<file path="src/rtl/vram_arbiter_pkg.sv">
// Shared definitions for the VRAM arbiter: widths, requester ids and the
// pipeline tag that follows each access from grant to acknowledge.
package vram_arbiter_pkg;

  localparam int DEF_ADDR_W = 15;
  localparam int DEF_DATA_W = 32;
  localparam int DEF_BSEL_W = DEF_DATA_W / 8;
  localparam int NUM_REQ    = 4;

  typedef enum logic [1:0] {
    REQ_CPU = 2'd0,
    REQ_L1  = 2'd1,
    REQ_L2  = 2'd2,
    REQ_SPR = 2'd3
  } req_id_e;

  typedef struct packed {
    logic    valid;
    req_id_e id;
  } tag_t;

  // One-hot requester vector for a tag; all zero for an empty slot.
  function automatic logic [NUM_REQ-1:0] tag_onehot(input tag_t tag);
    tag_onehot = '0;
    if (tag.valid) tag_onehot[tag.id] = 1'b1;
  endfunction

endpackage

</file>
<file path="src/rtl/vram_arbiter_if.sv">
// Bundle of requester handshakes and the VRAM port seen by the arbiter.
// The arbiter uses the slave view; requesters and the VRAM use the master view.
interface vram_arbiter_if #(
  parameter int ADDR_W = vram_arbiter_pkg::DEF_ADDR_W,
  parameter int DATA_W = vram_arbiter_pkg::DEF_DATA_W,
  parameter int BSEL_W = DATA_W / 8
);

  logic [ADDR_W-1:0] cpu_addr;
  logic [DATA_W-1:0] cpu_wrdata;
  logic [BSEL_W-1:0] cpu_wrbytesel;
  logic              cpu_write;
  logic              cpu_strobe;
  logic              cpu_ack;

  logic [ADDR_W-1:0] l1_addr;
  logic              l1_strobe;
  logic              l1_ack;
  logic [ADDR_W-1:0] l2_addr;
  logic              l2_strobe;
  logic              l2_ack;
  logic [ADDR_W-1:0] spr_addr;
  logic              spr_strobe;
  logic              spr_ack;

  logic [DATA_W-1:0] rddata;

  logic [ADDR_W-1:0] vram_addr;
  logic [DATA_W-1:0] vram_wrdata;
  logic [BSEL_W-1:0] vram_wrbytesel;
  logic              vram_write;
  logic [DATA_W-1:0] vram_rddata;

  modport slave (
    input  cpu_addr, cpu_wrdata, cpu_wrbytesel, cpu_write, cpu_strobe,
    input  l1_addr, l1_strobe, l2_addr, l2_strobe, spr_addr, spr_strobe,
    input  vram_rddata,
    output cpu_ack, l1_ack, l2_ack, spr_ack, rddata,
    output vram_addr, vram_wrdata, vram_wrbytesel, vram_write
  );

  modport master (
    output cpu_addr, cpu_wrdata, cpu_wrbytesel, cpu_write, cpu_strobe,
    output l1_addr, l1_strobe, l2_addr, l2_strobe, spr_addr, spr_strobe,
    output vram_rddata,
    input  cpu_ack, l1_ack, l2_ack, spr_ack, rddata,
    input  vram_addr, vram_wrdata, vram_wrbytesel, vram_write
  );

endinterface

</file>
<file path="src/rtl/vram_arbiter_rr_arbiter3.sv">
// Three-way round-robin picker for the line renderers (bit 0 = L1, 1 = L2,
// 2 = SPR). The pointer moves past the granted renderer only when told to.
module rr_arbiter3 (
  input  logic       clk,
  input  logic       rst,
  input  logic [2:0] req,
  input  logic       advance,
  output logic [2:0] grant
);

  logic [1:0] ptr;

  // Rotate so the pointer position is bit 0, isolate the lowest request,
  // then rotate back.
  function automatic logic [2:0] pick(input logic [2:0] r, input logic [1:0] start);
    logic [2:0] rot;
    logic [2:0] g;
    case (start)
      2'd1:    rot = {r[0], r[2:1]};
      2'd2:    rot = {r[1:0], r[2]};
      default: rot = r;
    endcase
    g = rot & ~(rot - 3'd1);
    case (start)
      2'd1:    pick = {g[1:0], g[2]};
      2'd2:    pick = {g[0], g[2:1]};
      default: pick = g;
    endcase
  endfunction

  assign grant = pick(req, ptr);

  // NOTE: sequential state uses non-blocking assignments so every register
  // samples pre-edge values regardless of block evaluation order.
  always_ff @(posedge clk) begin
    if (rst) begin
      ptr <= 2'd0;
    end else if (advance) begin
      unique case (1'b1)
        grant[0]: ptr <= 2'd1;
        grant[1]: ptr <= 2'd2;
        grant[2]: ptr <= 2'd0;
        default:  ptr <= ptr;
      endcase
    end
  end

endmodule

</file>
<file path="src/rtl/vram_arbiter.sv">
// Shares the single-port VRAM between the host (fixed priority) and three line
// renderers (round-robin) through a grant -> VRAM -> ack pipeline, one access per cycle.
module vram_arbiter
  import vram_arbiter_pkg::*;
#(
  parameter int ADDR_W = DEF_ADDR_W,
  parameter int DATA_W = DEF_DATA_W,
  parameter int BSEL_W = DATA_W / 8
) (
  input logic           clk,
  input logic           rst,
  vram_arbiter_if.slave bus
);

  logic [NUM_REQ-1:0] strobe;
  logic [NUM_REQ-1:0] busy;
  logic [NUM_REQ-1:0] busy_next;
  logic [NUM_REQ-1:0] eligible;
  logic [NUM_REQ-1:0] done;

  logic [2:0]         rr_req;
  logic [2:0]         rr_grant;
  logic               rr_advance;
  logic               host_win;

  logic               win_valid;
  req_id_e            win_id;
  logic [ADDR_W-1:0]  win_addr;

  tag_t               stage1;
  tag_t               stage2;

  logic [ADDR_W-1:0]  addr_q;
  logic [DATA_W-1:0]  wrdata_q;
  logic [BSEL_W-1:0]  bsel_q;
  logic               write_q;

  assign strobe   = {bus.spr_strobe, bus.l2_strobe, bus.l1_strobe, bus.cpu_strobe};
  assign eligible = strobe & ~busy;
  assign host_win = eligible[REQ_CPU];
  assign rr_req   = eligible[3:1];

  // The pointer only moves when a renderer actually takes the slot.
  assign rr_advance = !host_win && (|rr_req);

  rr_arbiter3 u_rr (
    .clk     (clk),
    .rst     (rst),
    .req     (rr_req),
    .advance (rr_advance),
    .grant   (rr_grant)
  );

  // NOTE: every output of a combinational block gets a default first, so no
  // path through the if/else chain can leave a latch behind.
  always_comb begin
    win_valid = 1'b0;
    win_id    = REQ_CPU;
    win_addr  = '0;
    if (host_win) begin
      win_valid = 1'b1;
      win_id    = REQ_CPU;
      win_addr  = bus.cpu_addr;
    end else if (rr_grant[0]) begin
      win_valid = 1'b1;
      win_id    = REQ_L1;
      win_addr  = bus.l1_addr;
    end else if (rr_grant[1]) begin
      win_valid = 1'b1;
      win_id    = REQ_L2;
      win_addr  = bus.l2_addr;
    end else if (rr_grant[2]) begin
      win_valid = 1'b1;
      win_id    = REQ_SPR;
      win_addr  = bus.spr_addr;
    end
  end

  assign done = tag_onehot(stage2);

  // A requester stays busy from its grant until the end of its ack cycle.
  always_comb begin
    busy_next = busy & ~done;
    if (win_valid) busy_next[win_id] = 1'b1;
  end

  always_ff @(posedge clk) begin
    if (rst) begin
      busy     <= '0;
      stage1   <= '0;
      stage2   <= '0;
      addr_q   <= '0;
      wrdata_q <= '0;
      bsel_q   <= '0;
      write_q  <= 1'b0;
    end else begin
      busy    <= busy_next;
      stage1  <= '{valid: win_valid, id: win_id};
      stage2  <= stage1;
      write_q <= host_win & bus.cpu_write;
      if (win_valid) addr_q <= win_addr;
      if (host_win) begin
        wrdata_q <= bus.cpu_wrdata;
        bsel_q   <= bus.cpu_wrbytesel;
      end
    end
  end

  assign bus.vram_addr      = addr_q;
  assign bus.vram_wrdata    = wrdata_q;
  assign bus.vram_wrbytesel = bsel_q;
  assign bus.vram_write     = write_q;

  assign bus.cpu_ack = done[REQ_CPU];
  assign bus.l1_ack  = done[REQ_L1];
  assign bus.l2_ack  = done[REQ_L2];
  assign bus.spr_ack = done[REQ_SPR];
  assign bus.rddata  = bus.vram_rddata;

endmodule

</file>
<file path="src/flat_wrapper.sv">
// flat-port wrapper written by rule: the top's interface ports become plain ports
module vram_arbiter_flat import vram_arbiter_pkg::*;
#(
  parameter int ADDR_W = DEF_ADDR_W,
  parameter int DATA_W = DEF_DATA_W,
  parameter int BSEL_W = DATA_W / 8
)
  (clk, rst, bus_cpu_addr, bus_cpu_wrdata, bus_cpu_wrbytesel, bus_cpu_write, bus_cpu_strobe, bus_l1_addr, bus_l1_strobe, bus_l2_addr, bus_l2_strobe, bus_spr_addr, bus_spr_strobe, bus_vram_rddata, bus_cpu_ack, bus_l1_ack, bus_l2_ack, bus_spr_ack, bus_rddata, bus_vram_addr, bus_vram_wrdata, bus_vram_wrbytesel, bus_vram_write);
  vram_arbiter_if #(.ADDR_W(ADDR_W), .DATA_W(DATA_W), .BSEL_W(BSEL_W)) bus_i ();
  input logic clk;
  input logic rst;
  input wire logic [$bits(bus_i.cpu_addr)-1:0] bus_cpu_addr;
  input wire logic [$bits(bus_i.cpu_wrdata)-1:0] bus_cpu_wrdata;
  input wire logic [$bits(bus_i.cpu_wrbytesel)-1:0] bus_cpu_wrbytesel;
  input wire logic [$bits(bus_i.cpu_write)-1:0] bus_cpu_write;
  input wire logic [$bits(bus_i.cpu_strobe)-1:0] bus_cpu_strobe;
  input wire logic [$bits(bus_i.l1_addr)-1:0] bus_l1_addr;
  input wire logic [$bits(bus_i.l1_strobe)-1:0] bus_l1_strobe;
  input wire logic [$bits(bus_i.l2_addr)-1:0] bus_l2_addr;
  input wire logic [$bits(bus_i.l2_strobe)-1:0] bus_l2_strobe;
  input wire logic [$bits(bus_i.spr_addr)-1:0] bus_spr_addr;
  input wire logic [$bits(bus_i.spr_strobe)-1:0] bus_spr_strobe;
  input wire logic [$bits(bus_i.vram_rddata)-1:0] bus_vram_rddata;
  output wire logic [$bits(bus_i.cpu_ack)-1:0] bus_cpu_ack;
  output wire logic [$bits(bus_i.l1_ack)-1:0] bus_l1_ack;
  output wire logic [$bits(bus_i.l2_ack)-1:0] bus_l2_ack;
  output wire logic [$bits(bus_i.spr_ack)-1:0] bus_spr_ack;
  output wire logic [$bits(bus_i.rddata)-1:0] bus_rddata;
  output wire logic [$bits(bus_i.vram_addr)-1:0] bus_vram_addr;
  output wire logic [$bits(bus_i.vram_wrdata)-1:0] bus_vram_wrdata;
  output wire logic [$bits(bus_i.vram_wrbytesel)-1:0] bus_vram_wrbytesel;
  output wire logic [$bits(bus_i.vram_write)-1:0] bus_vram_write;
  assign bus_i.cpu_addr = bus_cpu_addr;
  assign bus_i.cpu_wrdata = bus_cpu_wrdata;
  assign bus_i.cpu_wrbytesel = bus_cpu_wrbytesel;
  assign bus_i.cpu_write = bus_cpu_write;
  assign bus_i.cpu_strobe = bus_cpu_strobe;
  assign bus_i.l1_addr = bus_l1_addr;
  assign bus_i.l1_strobe = bus_l1_strobe;
  assign bus_i.l2_addr = bus_l2_addr;
  assign bus_i.l2_strobe = bus_l2_strobe;
  assign bus_i.spr_addr = bus_spr_addr;
  assign bus_i.spr_strobe = bus_spr_strobe;
  assign bus_i.vram_rddata = bus_vram_rddata;
  assign bus_cpu_ack = bus_i.cpu_ack;
  assign bus_l1_ack = bus_i.l1_ack;
  assign bus_l2_ack = bus_i.l2_ack;
  assign bus_spr_ack = bus_i.spr_ack;
  assign bus_rddata = bus_i.rddata;
  assign bus_vram_addr = bus_i.vram_addr;
  assign bus_vram_wrdata = bus_i.vram_wrdata;
  assign bus_vram_wrbytesel = bus_i.vram_wrbytesel;
  assign bus_vram_write = bus_i.vram_write;
  vram_arbiter #(.ADDR_W(ADDR_W), .DATA_W(DATA_W), .BSEL_W(BSEL_W)) u_core (.clk(clk), .rst(rst), .bus(bus_i));
endmodule
</file>
<file path="config.mk">
export PLATFORM = ihp-sg13g2
export DESIGN_NAME = vram_arbiter_flat
export DESIGN_NICKNAME = d
export VERILOG_FILES = /design/src/rtl/vram_arbiter_pkg.sv /design/src/rtl/vram_arbiter_if.sv /design/src/rtl/vram_arbiter_rr_arbiter3.sv /design/src/rtl/vram_arbiter.sv /design/src/flat_wrapper.sv
export SDC_FILE = /design/constraint.sdc
export NUM_CORES = 1
export LEC_CHECK = 0
export BUFFER_PORTS_ARGS = -buffer_cell sg13g2_buf_1
export CORE_MARGIN = 20
export CORE_UTILIZATION = 41
export DETAILED_ROUTE_END_ITERATION = 10
export GPL_ROUTABILITY_DRIVEN = 0
export GPL_TIMING_DRIVEN = 0
export PLACE_DENSITY = 0.78
export SKIP_LAST_GASP = 1
export SYNTH_ARGS = -nofsm -noshare
export SYNTH_HDL_FRONTEND = slang
export SYNTH_SLANG_ARGS = --single-unit
</file>
<file path="constraint.sdc">
create_clock -name clk -period 1.05 [get_ports clk]
set_input_delay 0.21 -clock clk [delete_from_list [all_inputs] [get_ports clk]]
set_output_delay 0.21 -clock clk [all_outputs]
set_load 0.005 [all_outputs]
</file>
# Word-level counts from Yosys, hierarchy flattened
# Cells that the tools add are included.
op_classes:
  add_sub_neg: 1
  order_cmp: 4
  eq_ne: 2
  n_mux: 21
  n_bitwise: 8
  n_reduce_logical: 7
op_table:
  columns: ["operator", "n"]
  rows:
  - ["15-bit two-way mux", 4]
  - ["3-bit one-hot mux with 2 select lines", 2]
  - ["4-bit bitwise AND", 2]
  - ["2-bit two-way mux", 4]
  - ["4-bit two-way mux", 2]
  - ["4-bit NOT", 2]
  - ["2-bit by 3-bit less-than comparator with 1-bit output (second input constant)", 2]
  - ["1-bit two-way mux", 6]
  - ["2-bit one-hot mux with 3 select lines", 1]
  - ["1-bit demux with 2-bit select", 2]
  - ["2-bit by 1-bit >= comparator with 1-bit output (second input constant)", 2]
  - ["4-bit bitwise OR", 1]
  - ["3-bit bitwise AND", 1]
  - ["1-bit logical AND", 3]
  - ["3-bit NOT", 1]
  - ["3-bit nonzero test", 1]
  - ["3-bit OR reduction", 1]
  - ["3-bit by 1-bit subtractor with 3-bit output (second input constant)", 1]
  - ["2-bit by 1-bit equality test with 1-bit output (second input constant)", 1]
  - ["2-bit equality test (second input constant)", 1]
  - ["2-bit AND reduction", 1]
  - ["1-bit bitwise AND", 1]
  - ["1-bit logical NOT", 1]
totals:
  ff_bits: 64
  in_bits: 135
  elab_cells: 53

# Logic depth before layout (Yosys ltp)
# Gate-level depths: netlist (run 1).
depth:
  depth_word: 17
  mapped_depth: 7
  ltp_nobuf: 5

# Hierarchy
# From an unflattened synthesis (run 1), not the netlist that was laid out.
hier_totals:
  hier_cells: 372
  hier_area_um2: 5999.6
modules_own_cells:
  columns: ["module", "n_inst", "cells_each", "area_per_inst_um2", "seq_area_each_um2"]
  rows:
  - ["vram_arbiter", 1, 342, 5656.7, 3037.3]
  - ["rr_arbiter3", 1, 30, 342.9, 98.0]

# Worst setup path before layout (run 1)
# Ideal clock, no wire load.
synth_timing:
  kind: "input port to flip-flop"
  start: "input port bus_spr_strobe"
  end: "register u_core.addr_q[0] (netlist: u_core.bus.vram_addr[0])"
  setup_time_ps: 133
  arrival_time_ps: 905
  required_time_ps: 917
  setup_slack_ps: 12
  stages: 7
  cell_sequence: "nor2b_1 a21oi_1 and2_1 buf_4 buf_8 a221oi_1 a221oi_1"
synth_between:
  elab_chain_len: 10
  elab_cells_between_ends: 14
  classes_between: "1 x add/sub; 10 x mux; 3 x bitwise"
synth_rtl:
  columns: ["item", "line", "text"]
  rows:
  - ["start, declared", "flat_wrapper.sv:22", "input wire logic [$bits(bus_i.spr_strobe)-1:0] bus_spr_strobe;"]
  - ["4-bit bitwise AND *", "vram_arbiter.sv:39", "assign eligible = strobe & ~busy;"]
  - ["3-bit one-hot mux with 2 select lines *", "vram_arbiter_rr_arbiter3.sv:18", "case (start)"]
  - ["3-bit by 1-bit subtractor with 3-bit output", "vram_arbiter_rr_arbiter3.sv:23", "g = rot & ~(rot - 3'd1);"]
  - ["3-bit NOT", "vram_arbiter_rr_arbiter3.sv:23", null]
  - ["3-bit bitwise AND *", "vram_arbiter_rr_arbiter3.sv:23", null]
  - ["3-bit one-hot mux with 2 select lines *", "vram_arbiter_rr_arbiter3.sv:24", "case (start)"]
  - ["15-bit two-way mux / 1-bit two-way mux (equally long branches)", "vram_arbiter.sv:72", "end else if (rr_grant[2]) begin"]
  - ["15-bit two-way mux / 1-bit two-way mux (equally long branches)", "vram_arbiter.sv:68", "end else if (rr_grant[1]) begin"]
  - ["15-bit two-way mux / 1-bit two-way mux (equally long branches)", "vram_arbiter.sv:64", "end else if (rr_grant[0]) begin"]
  - ["15-bit two-way mux / 1-bit two-way mux (equally long branches)", "vram_arbiter.sv:60", "if (host_win) begin"]
  - ["end signal, assigned", "vram_arbiter.sv:101", "if (win_valid) addr_q <= win_addr;"]
  - ["end, declared", "vram_arbiter.sv:33", "logic [ADDR_W-1:0] addr_q;"]
# Every way passes the cells marked *; elsewhere a longest branch is shown, timed or not.
# A chain may end at the register's enable or synchronous reset.

# Worst setup path after layout (run 1)
layout_timing:
  start: "register u_core.u_rr.ptr[1]"
  end: "register u_core.addr_q[8] (netlist: u_core.bus.vram_addr[8])"
layout_between:
  elab_chain_len: 10
  elab_cells_between_ends: 15
  classes_between: "1 x add/sub; 2 x eq/ne; 10 x mux; 2 x bitwise"
layout_rtl:
  columns: ["item", "line", "text"]
  rows:
  - ["start, declared", "vram_arbiter_rr_arbiter3.sv:11", "logic [1:0] ptr;"]
  - ["start signal, assigned", "vram_arbiter_rr_arbiter3.sv:43", "default: ptr <= ptr;"]
  - ["2-bit equality test / 2-bit by 1-bit equality test with 1-bit output (equally long branches)", "vram_arbiter_rr_arbiter3.sv:18, vram_arbiter_rr_arbiter3.sv:24", null]
  - ["3-bit one-hot mux with 2 select lines", "vram_arbiter_rr_arbiter3.sv:18", null]
  - ["3-bit by 1-bit subtractor with 3-bit output", "vram_arbiter_rr_arbiter3.sv:23", null]
  - ["3-bit NOT", "vram_arbiter_rr_arbiter3.sv:23", null]
  - ["3-bit bitwise AND", "vram_arbiter_rr_arbiter3.sv:23", null]
  - ["3-bit one-hot mux with 2 select lines *", "vram_arbiter_rr_arbiter3.sv:24", null]
  - ["15-bit two-way mux / 1-bit two-way mux (equally long branches)", "vram_arbiter.sv:72", null]
  - ["15-bit two-way mux / 1-bit two-way mux (equally long branches)", "vram_arbiter.sv:68", null]
  - ["15-bit two-way mux / 1-bit two-way mux (equally long branches)", "vram_arbiter.sv:64", null]
  - ["15-bit two-way mux / 1-bit two-way mux (equally long branches)", "vram_arbiter.sv:60", null]
# Marks and branches as above.

==> metrics.txt, run 1 <==
status=complete, but fails checks; violated checks=fanout limit, setup timing; Initial Utilization=43.00%; Final setup viols=18; IO Pins=223; via/cell ratio=5.263; total power=around 6.5 mW; Cell Area, Synth=6144 µm²; RSZ-0062 raised after global routing=yes; Antenna Violating Nets Remaining=0; most frequent CP cell=buf_8; Leakage=372.7 nW; share of cells above drive strength 1=between 10% and 20%; tap cells=0; peak supply drop=~0.010 V; detailed-routing wirelength on Metal2=10.15 mm; Worst Path Required=1.22 ns; Yosys cell types=23; DP Cell Count=681; root buf cell=buf_4; die area=26380 µm²; DR iter-0 viols=298; Die Height=162.4 µm; R2R cell count=9; CTS tree=done; Final Hold Vio Count=0; CTS clk-pin slew, worst paths=0.03 ns; Worst Clk Skew=between 0.002 and 0.003 ns; Metal3 wire len=around 9 mm; Worst Setup Start Kind=flip-flop; vias in the first global route=3960; Syn Area/Cell=15.32 µm²; Core ar.=14290 µm²; ant diodes=0; Worst Path Arrival=1.42 ns; site row count=31; # port buffers=190; Tcrit/Tclk final=118.2%; setup TNS=-2.313 ns; post-layout instance area=9308 µm²; Slowest cell on crit path=dfrbpq_2; NumNets Final=866; synthesis-stage register bit count=64; sequential area share after synthesis=51.04%; Num CTS Buffers=17; Top Metal Used=Metal5; CP cell instances=nor2b_2 > buf_2 > buf_1 > o21ai_1 > nor2_2 > buf_8 > buf_8 > a22oi_1 > a221oi_1; Synth Instances=401; initial antenna violation count=0; final WL=slightly below 20 mm; Slew headroom=between 90% and 100%; FMAX=a little over 800 MHz; crit path capture type=flip-flop; All-Layer GR Usage=9.812%; max-cap violations=0; first-pass GRT wire length=28.53 mm; Clock Sinks=between 60 and 70; Crit. path cell count=9; Cell Area, Placed=8176 µm²; PwrDens=695.1 nW/µm²; slew of the pin with the lowest slew margin=between 0.2 and 0.25 ns; Hold Path Class=primary input to flip-flop; WHS Path Cells=3; Final Max Slew Viols=0; fillcell total=730; Yosys Warn Count=1; worst slack at placement=-0.4421 ns; Critical Path Max Stage Delay=0.19 ns; Final HPWL DP=15.82 mm; worst skew pair latency=roughly 0.33 ns; minimum clock period=1.241 ns; Final WS setup=-0.1910 ns; non-filler cells, final=729; DRT Pass-1 Iters=4; via count=3837; Routed Metal4 length=748 µm; routed len/inst=roughly 27 µm; pin count of the biggest net entering global routing=17; pins over their fanout limit=1; Die X=162.4 µm; DRC=0; gr ovfl total=0; H-tree depth=4; cts hold-fix bufs=0; area delta synth->final=51.51%; CTS Buffer Depth=2; worst-path maximum fanout=8; cell family with most CP delay=buffers and inverters; crit path buf inv count=4; kind of critical path=flip-flop to flip-flop
flip-flops by register name, summed over array words and instances, names as in the netlist:
name                       cells
u_core.busy                    4
u_core.bus.vram_write          1
u_core.u_rr.ptr                2
u_core.bus.vram_wrbytesel      4
u_core.stage1                  3
u_core.bus.vram_addr          15
u_core.stage2                  3
u_core.bus.vram_wrdata        32
timing repair:
action | in CTS | in global routing
setup buffers | 21 | 14
resized for setup | 68 | 34
endpoints found under the setup margin | 61 | 59
pin swaps | 12 | 28
endpoints found under the hold margin | 0 | 0
tightest hold or removal path: cells and delay by family:
| family | cells | cell delay [ns] |
|---|---|---|
| buf+inv | 2 | 0.08 |
| simple gates | 1 | 0.03 |
cell usage after synthesis, drive strengths merged:
| cell | n | area [µm²] |
|---|---|---|
| nor4 | 2 | 21.77 |
| nand2b | 6 | 59.88 |
| a221oi | 30 | 435.5 |
| and2 | 2 | 18.14 |
| a21oi | 42 | 381.0 |
| o21ai | 37 | 335.7 |
| a22oi | 17 | 184.4 |
| nand2 | 93 | 675.0 |
| tiehi | 1 | 7.258 |
| dfrbpq | 64 | 3135 |
| nand3 | 3 | 27.22 |
| nand4 | 1 | 10.89 |
| inv | 19 | 103.4 |
| nor2b | 11 | 107.0 |
| nor2 | 7 | 58.06 |
| buf | 63 | 555.2 |
| nor3 | 3 | 27.22 |
cell families after synthesis:
kind of cell	share of synthesized area, %
buf+inv	10.72
flops	51.04
compound gates	21.76
simple gates	16.36
other cells	0.1181
routing by layer:
layer	track usage, %	vias to the layer above
Metal4	0.1043	4
Metal2	24.17	1691
Metal1	-	2002
Metal3	15.94	140
Metal5	0	-
per-stage QoR:
step / util (%) / hold slack [ns]
5_1_grt: 65.15 / 0.01396
4_1_cts: 63.45 / 0.02001
2_1_floorplan: - / 0.2464
3_3_place_gp: 55.85 / 0.2522
3_5_place_dp: 57.23 / 0.2561
6_report: 65.15 / 0.03080
final timing paths:
kind | slack (ns) | endpoint | from
hold reg to reg | 0.27 | u_core.stage2[0]$_SDFF_PP0_ | u_core.stage1[0]$_SDFF_PP0_
setup reg to reg | -0.19 | u_core.bus.vram_addr[8]$_SDFFE_PP0P_ | u_core.u_rr.ptr[1]$_SDFFE_PP0P_
hold / removal | 0.03 | u_core.bus.vram_write$_SDFF_PP0_ | bus_cpu_write
setup / recovery | -0.19 | u_core.bus.vram_addr[8]$_SDFFE_PP0P_ | u_core.u_rr.ptr[1]$_SDFFE_PP0P_
report_power, final:
group          internal, mW  switching, mW
clock network          1.14          0.662
registers              3.53         0.0707
logic                 0.528          0.536
layout make-up:
| cell class | instances | area [µm²] | share of cell area [%] |
|---|---|---|---|
| timing repair buffer | 250 | 2230 | 23.96 |
| buffer | 61 | 555.2 | 5.965 |
| multi-input combinational | 254 | 2413 | 25.93 |
| sequential | 64 | 3148 | 33.82 |
| clock buffer | 17 | 391.9 | 4.211 |
| inverter | 19 | 105.2 | 1.131 |
| tie | 64 | 464.5 | 4.990 |
cells in the final DEF (no fill, tap or decap), types with 2 or more instances in the layout:
cell and count:
buf_8 35, tiehi 64, nor2_2 2, dfrbpq_2 7, nand2b_1 3, nor2b_2 8
nand3_1 3, buf_16 3, a21oi_1 40, nand2_1 91, nand2_2 2, buf_2 13
a221oi_1 30, nor2b_1 3, a21oi_2 2, nand2b_2 3, o21ai_1 37, inv_1 18
buf_1 265, a22oi_1 17, buf_4 12, nor2_1 5, nor3_1 2, dfrbpq_1 57
(Power assumes the default switching activity.)
==> run 2, diff against run 1 <==
--- a/config.mk
+++ b/config.mk
@@ -6,12 +6,14 @@
 export NUM_CORES = 1
 export LEC_CHECK = 0
 export BUFFER_PORTS_ARGS = -buffer_cell sg13g2_buf_1
-export CORE_MARGIN = 20
-export CORE_UTILIZATION = 41
+export CELL_PAD_IN_SITES_DETAIL_PLACEMENT = 0
+export CELL_PAD_IN_SITES_GLOBAL_PLACEMENT = 2
+export CORE_MARGIN = 35
+export CORE_UTILIZATION = 24
 export DETAILED_ROUTE_END_ITERATION = 10
 export GPL_ROUTABILITY_DRIVEN = 0
 export GPL_TIMING_DRIVEN = 0
-export PLACE_DENSITY = 0.78
+export PLACE_DENSITY_LB_ADDON = 0.1
 export SKIP_LAST_GASP = 1
 export SYNTH_ARGS = -nofsm -noshare
 export SYNTH_HDL_FRONTEND = slang
==> metrics.txt, run 2 (synthesis results as in run 1) <==
Worst Clk Skew=0.003349 ns (+0.0004354 ns); cell family with most CP delay=compound AO/OA/AOI/OAI gates; pins over their fanout limit=1 (unchanged); most common cell after layout, fill and taps aside=buf_1; post-layout util=39.20% (-26 points); Die X=230.0 µm (+42%); vias in the first global route=4050 (+2.3%); Final WS setup=-0.1941 ns (-0.003105 ns); R2R cell count=8 (-1); gr ovfl total=0 (unchanged); fillcell total=1652 (+130%); crit path buf inv count=3 (-1); Hold Path Class=primary input to flip-flop; max-cap violations=0 (unchanged); Crit. path cell count=8 (-1); Final Max Slew Viols=0 (unchanged); site row count=41 (+32%); detailed-routing wirelength on Metal2=13.37 mm (+32%); post-layout instance area=9711 µm² (+4.3%); H-tree depth=4 (unchanged); Hold Path Origin=bus_cpu_write; first-pass GRT wire length=35.02 mm (+23%); Worst Path Arrival=1.39 ns (-0.03 ns); Leakage=987.9 nW (+170%); reg-to-reg slack, setup=-0.19 ns (about the same); Top Metal Used=Metal4; Core ar.=24770 µm² (+73%); Final Hold Vio Count=0 (unchanged); reg2reg end=u_core.bus.vram_addr[0]$_SDFFE_PP0P_; DP Cell Count=681 (unchanged); root buf cell=buf_8; Worst Setup Start Kind=flip-flop; NumNets Final=871 (+0.58%); status=complete, but fails checks; ant diodes=0 (unchanged); CTS clk-pin slew, worst paths=0.03 ns (about the same); area delta synth->final=58.06%; DR iter-0 viols=201 (-33%); Cell Area, Placed=8176 µm² (unchanged); Worst R2R Start=u_core.u_rr.ptr[1]$_SDFFE_PP0P_; Worst Setup SP=u_core.u_rr.ptr[1]$_SDFFE_PP0P_; violated checks=fanout limit, setup timing; share of cells above drive strength 1=11.85% (-0.63 points); PwrDens=809.4 nW/µm² (+16%); Num CTS Buffers=17 (unchanged); via count=3848 (+0.29%); die area=52900 µm² (+100%); DRT Pass-1 Iters=4 (unchanged); worst skew pair latency=0.30 ns (-0.03 ns); IO Pins=223 (unchanged); Initial Utilization=24.80% (-18 points); max reg flops=32 (unchanged); All-Layer GR Usage=6.339% (-3.5 points); most frequent cells in the layout=buf_1, nand2_1, tiehi; Slew headroom=90.72% (-1.2 points); Routed Metal4 length=480 µm (-36%); peak supply drop=0.01992 V (+96%); worst slack at placement=-0.5992 ns (-0.1571 ns); Metal3 wire len=11.66 mm (+32%); # port buffers=190 (unchanged); via/cell ratio=5.243 (-0.40%); Final HPWL DP=21.50 mm (+36%); Antenna Violating Nets Remaining=0 (unchanged); Clock Sinks=64 (unchanged); FMAX=803.8 MHz (-0.25%); slew of the pin with the lowest slew margin=0.2327 ns (+0.02898 ns); Die Height=230.0 µm (+42%); final WL=25.51 mm (+29%); Worst Path Required=1.20 ns (-0.02 ns); Slowest cell on crit path=dfrbpq_2; CTS tree=done; tap cells=0 (unchanged); Final setup viols=16 (-2); routed len/inst=34.76 µm (+28%); initial antenna violation count=0 (unchanged); Tcrit/Tclk final=118.5% (+0.30 points); kind of critical path=flip-flop to flip-flop; DRC=0 (unchanged); worst-path maximum fanout=8 (unchanged); minimum clock period=1.244 ns (+0.003105 ns); CP cell instances=nor2b_2 > buf_1 > o21ai_1 > nor2_2 > buf_8 > buf_16 > a22oi_1 > a221oi_1; non-filler cells, final=734 (+0.69%); RSZ-0062 raised after global routing=yes; Critical Path Sink=u_core.bus.vram_addr[0]$_SDFFE_PP0P_; Critical Path Max Stage Delay=0.19 ns (about the same); crit path capture type=flip-flop; CTS Buffer Depth=2 (unchanged); pin count of the biggest net entering global routing=17 (unchanged)
[run 2: cell types whose count changed in the layout (fill, tap and decap cells not counted), moves of 3 or more]
cell,previous run,this run
buf_8,35,19
buf_4,12,9
buf_16,3,20
buf_1,265,273
[run 2: worst min-delay path by stage]
stage / depth (start not counted) / slack, ns / to
after floorplan: 1 / 0.25 / u_core.stage2[0]$_SDFF_PP0_
after global placement: 1 / 0.25 / u_core.stage2[2]$_SDFF_PP0_
after detailed placement: 1 / 0.25 / u_core.stage2[1]$_SDFF_PP0_
after CTS: 3 / 0.03 / u_core.bus.vram_write$_SDFF_PP0_
after global routing: 3 / 0.05 / u_core.bus.vram_write$_SDFF_PP0_
final: 3 / 0.06 / u_core.bus.vram_write$_SDFF_PP0_
[run 2: report_power, final]
part           internal (mW)  total, mW  switching (mW)
registers               3.53       3.60          0.0684
logic                  0.526       1.08           0.552
clock network           2.28       3.18           0.905
[run 2: final cells by class]
class / instances / area [µm²] / share of cell area (%)
sequential: 64 / 3148 / 32.42
multi-input combinational: 254 / 2417 / 24.89
timing repair buffer: 254 / 2219 / 22.85
clock buffer: 17 / 749.3 / 7.717
buffer: 62 / 607.8 / 6.259
tie: 64 / 464.5 / 4.783
inverter: 19 / 105.2 / 1.084
[run 2: tightest hold or removal path: stages]
cell and delay [ns]:
buf_1 0.05, inv_1 0.03, nor3_1 0.03
[run 2: metrics by stage]
stage | total power [mW] | setup TNS, ns | hold WS [ns]
after global placement | 4.463 | -14.44 | 0.2507
after detailed placement | 4.509 | -28.35 | 0.2538
final | 7.860 | -2.252 | 0.05895
after CTS | 7.873 | -1.493 | 0.03409
after floorplan | 4.059 | 0 | 0.2464
after global routing | 8.169 | -3.367 | 0.04579
[run 2: timing repair]
item / in CTS / in global routing
setup endpoints to repair: 64 / 59
pin swaps: 14 / 20
hold buffers: 0 / 0
setup buffers: 38 / 6
gates resized for setup: 67 / 28
[run 2: routing by layer]
metal   global-route usage, %  vias to the layer above
Metal5                      0                        -
Metal4                0.06601                        0
Metal3                  10.23                       66
Metal2                  15.61                     1764
Metal1                      -                     2018
==> run 3, diff against run 2 <==
--- a/config.mk
+++ b/config.mk
@@ -5,11 +5,13 @@
 export SDC_FILE = /design/constraint.sdc
 export NUM_CORES = 1
 export LEC_CHECK = 0
+export ABC_AREA = 1
 export BUFFER_PORTS_ARGS = -buffer_cell sg13g2_buf_1
 export CELL_PAD_IN_SITES_DETAIL_PLACEMENT = 0
 export CELL_PAD_IN_SITES_GLOBAL_PLACEMENT = 2
 export CORE_MARGIN = 35
 export CORE_UTILIZATION = 24
+export CTS_CLUSTER_DIAMETER = 200
 export DETAILED_ROUTE_END_ITERATION = 10
 export GPL_ROUTABILITY_DRIVEN = 0
 export GPL_TIMING_DRIVEN = 0
==> metrics.txt, run 3 <==
status=complete, but fails checks; violated checks=fanout limit, setup timing; CTS clk-pin slew, worst paths=0.03 ns (about the same); FMAX=718.6 MHz (-11%); peak supply drop=0.01592 V (-20%); Num CTS Buffers=17 (unchanged); top cells by count, synth=a21oi_1, nand2_1, dfrbpq_1; Syn Area/Cell=14.18 µm² (-7.5%); ant diodes=0 (unchanged); via count=3757 (-2.4%); Critical Path Max Stage Delay=0.22 ns (+0.03 ns); first-pass GRT wire length=34.42 mm (-1.7%); R2R cell count=16 (+8); PwrDens=1204 nW/µm² (+49%); Die X=238.0 µm (+3.5%); sequential area share after synthesis=46.27% (-4.8 points); Cell Area, Synth=6777 µm² (+10%); max-cap violations=0 (unchanged); Final WS setup=-0.3416 ns (-0.1475 ns); mux cell area share after synthesis=0% (unchanged); Yosys cell types=26 (+13%); most frequent CP cell=nor2_2; die area=56660 µm² (+7.1%); GR Layer Usage Metal2=14.05% (-1.6 points); worst skew pair latency=0.31 ns (about the same); minimum clock period=1.392 ns (+0.1475 ns); simple-gate portion of the synthesized area=21.39% (+5.0 points); # port buffers=189 (-0.53%); tap cells=0 (unchanged); synthesis-stage register bit count=64 (unchanged); share of cells above drive strength 1=21.26% (+9.4 points); root buf cell=buf_8; Metal4 Resource Use GR=0.1346% (+0.069 points); Final setup viols=23 (+7); cell family with most CP delay=simple AND/OR/NAND/NOR gates; most common cell after layout, fill and taps aside=buf_1; setup TNS=-6.712 ns (-4.460 ns); Worst Path Required=1.22 ns (+0.02 ns); DP Cell Count=754 (+11%); crit path buf inv count=4 (+1); routed len/inst=30.64 µm (-12%); GRT busiest layer=Metal2; most frequent cells in the layout=buf_1, a21oi_1, tiehi; CTS Buffer Depth=2 (unchanged); Synth Instances=478 (+19%); Final Hold Vio Count=0 (unchanged); DRT Pass-1 Iters=4 (unchanged); site row count=43 (+4.9%); Clock Sinks=64 (unchanged); NumNets Final=931 (+6.9%); worst-path maximum fanout=8 (unchanged); Die Height=238.0 µm (+3.5%); max reg flops=32 (unchanged); area delta synth->final=54.40%; non-filler cells, final=809 (+10%); Worst Setup Start Kind=flip-flop; Initial Utilization=24.89% (+0.088 points); DRC=0 (unchanged); Tcrit/Tclk final=132.5% (+14 points); kind of critical path=flip-flop to flip-flop; Worst Path Arrival=1.56 ns (+0.17 ns); GR Util Metal3=9.440% (-0.79 points); largest family of logic cells by synthesized area=simple AND/OR/NAND/NOR gates; vias in the first global route=4084 (+0.84%); Yosys Warn Count=1 (unchanged); Slowest cell on crit path=dfrbpq_2; Leakage=1102 nW (+12%); IO Pins=223 (unchanged); Compound-Gate Fraction of Synth Area=17.51% (-4.2 points); via/cell ratio=4.644 (-11%); final WL=24.79 mm (-2.8%); slew of the pin with the lowest slew margin=0.2770 ns (+0.04435 ns); Slew headroom=88.95% (-1.8 points); initial antenna violation count=0 (unchanged); Yosys top cell area share=46.27% (-4.8 points); Main synth FF type=dfrbpq_1; cts hold-fix bufs=0 (unchanged); H-tree depth=4 (unchanged); most frequent cell after synthesis=a21oi_1; Worst Clk Skew=0.01507 ns (+0.01172 ns); CTS tree=done; WHS Path Cells=2 (-1); Synth area leaders=dfrbpq_1, a21oi_1, nand2_1; Final Max Slew Viols=0 (unchanged); Worst Setup SP=u_core.u_rr.ptr[1]$_SDFFE_PP0P_; Core ar.=27230 µm² (+9.9%); post-synth top area cell=dfrbpq_1; RSZ-0062 raised after global routing=yes; Hold Path Origin=rst; xor/xnor share of the synthesized area=0.2142% (+0.21 points); All-Layer GR Usage=5.788% (-0.55 points); worst slack at placement=-0.7157 ns (-0.1165 ns); Crit. path cell count=16 (+8); gr ovfl total=0 (unchanged); WHS=0.03271 ns (-0.02624 ns); Final HPWL DP=21.24 mm (-1.2%); pin count of the biggest net entering global routing=17 (unchanged); DR iter-0 viols=145 (-28%); Worst R2R Start=u_core.u_rr.ptr[1]$_SDFFE_PP0P_; Hold Path Class=primary input to flip-flop; CP cell instances=inv_4 > nor2_2 > nor2_2 > nand2_2 > nor2b_2 > inv_2 > nand2_2 > nor2_2 > nor2_2 > buf_8 > buf_16 > nor2b_2 > nor2_2 > nand2_2 > nand2_2 > a21oi_2; pins over their fanout limit=1 (unchanged); Antenna Violating Nets Remaining=0 (unchanged); crit path capture type=flip-flop
run 3: cell types whose count changed after synthesis, moves of 3 or more:
cell / change
inv_1: +43
nor2_1: +14
a22oi_1: -17
buf_8: +5
nor2_2: +19
buf_1: -7
o21ai_1: +3
nand2_1: -28
a221oi_1: -30
nand2_2: +6
nor2b_2: +10
a21oi_2: +8
a21oi_1: +36
nor2b_1: +14
run 3: power by group:
part	switching (mW)	internal, mW
logic	2.42	2.61
clock network	0.962	2.44
registers	0.183	3.98
total	3.57	9.03
run 3: timing repair:
item | in CTS | in global routing
setup endpoints to repair | 61 | 55
setup buffers | 14 | 9
pin swaps | 10 | 20
gates resized for setup | 68 | 54
hold endpoints to repair | 0 | 0
run 3: final timing paths:
kind / to / slack, ns
hold reg to reg: u_core.stage2[0]$_SDFF_PP0_ / 0.26
setup reg to reg: u_core.bus.vram_addr[14]$_SDFFE_PP0P_ / -0.34
setup / recovery: u_core.bus.vram_addr[14]$_SDFFE_PP0P_ / -0.34
hold / removal: u_core.bus.vram_addr[2]$_SDFFE_PP0P_ / 0.03
run 3: metrics by stage:
step	area, µm²	power [mW]	utilization (%)
floorplan	7238	6.613	-
global route	10460	13.36	38.43
CTS	10130	12.20	37.20
global placement	8609	7.647	31.62
finish	10460	12.60	38.43
detailed placement	8784	7.785	32.26
run 3: worst reg2reg max path, stage delays in order, from the launching register on:
cell      delay (ns)
dfrbpq_2        0.22
inv_4           0.04
nor2_2          0.09
nor2_2          0.07
nand2_2         0.03
nor2b_2         0.12
inv_2           0.05
nand2_2         0.03
nor2_2          0.03
nor2_2          0.14
buf_8           0.12
buf_16          0.08
nor2b_2         0.03
nor2_2          0.06
nand2_2         0.05
nand2_2         0.04
a21oi_2         0.05
run 3: logic make-up after synthesis:
kind of cell / after synthesis
and+or+nand+nor: 163
AOI/OAI and AO/OA: 126
buffers and inverters: 123
DFF: 64
xor gates and xnor gates: 1
other: 1
run 3: routing by layer:
| layer | wire, µm | vias up | part of all wire, % |
|---|---|---|---|
| Metal1 | - | 2116 | - |
| Metal2 | 13330 | 1617 | 54 |
| Metal3 | 11100 | 24 | 45 |
| Metal4 | 357 | 0 | 1.4 |
| Metal5 | 0 | - | 0 |
run 3: final cells by class:
class | count | area [µm²]
inverters | 65 | 366.5
clock buffers | 32 | 858.2
plain buffers | 58 | 687.7
fillers | 1841 | 16770
repair buffers | 236 | 2097
flip-flops and latches | 64 | 3141
multi-input cells | 290 | 2849
tie cells | 64 | 464.5
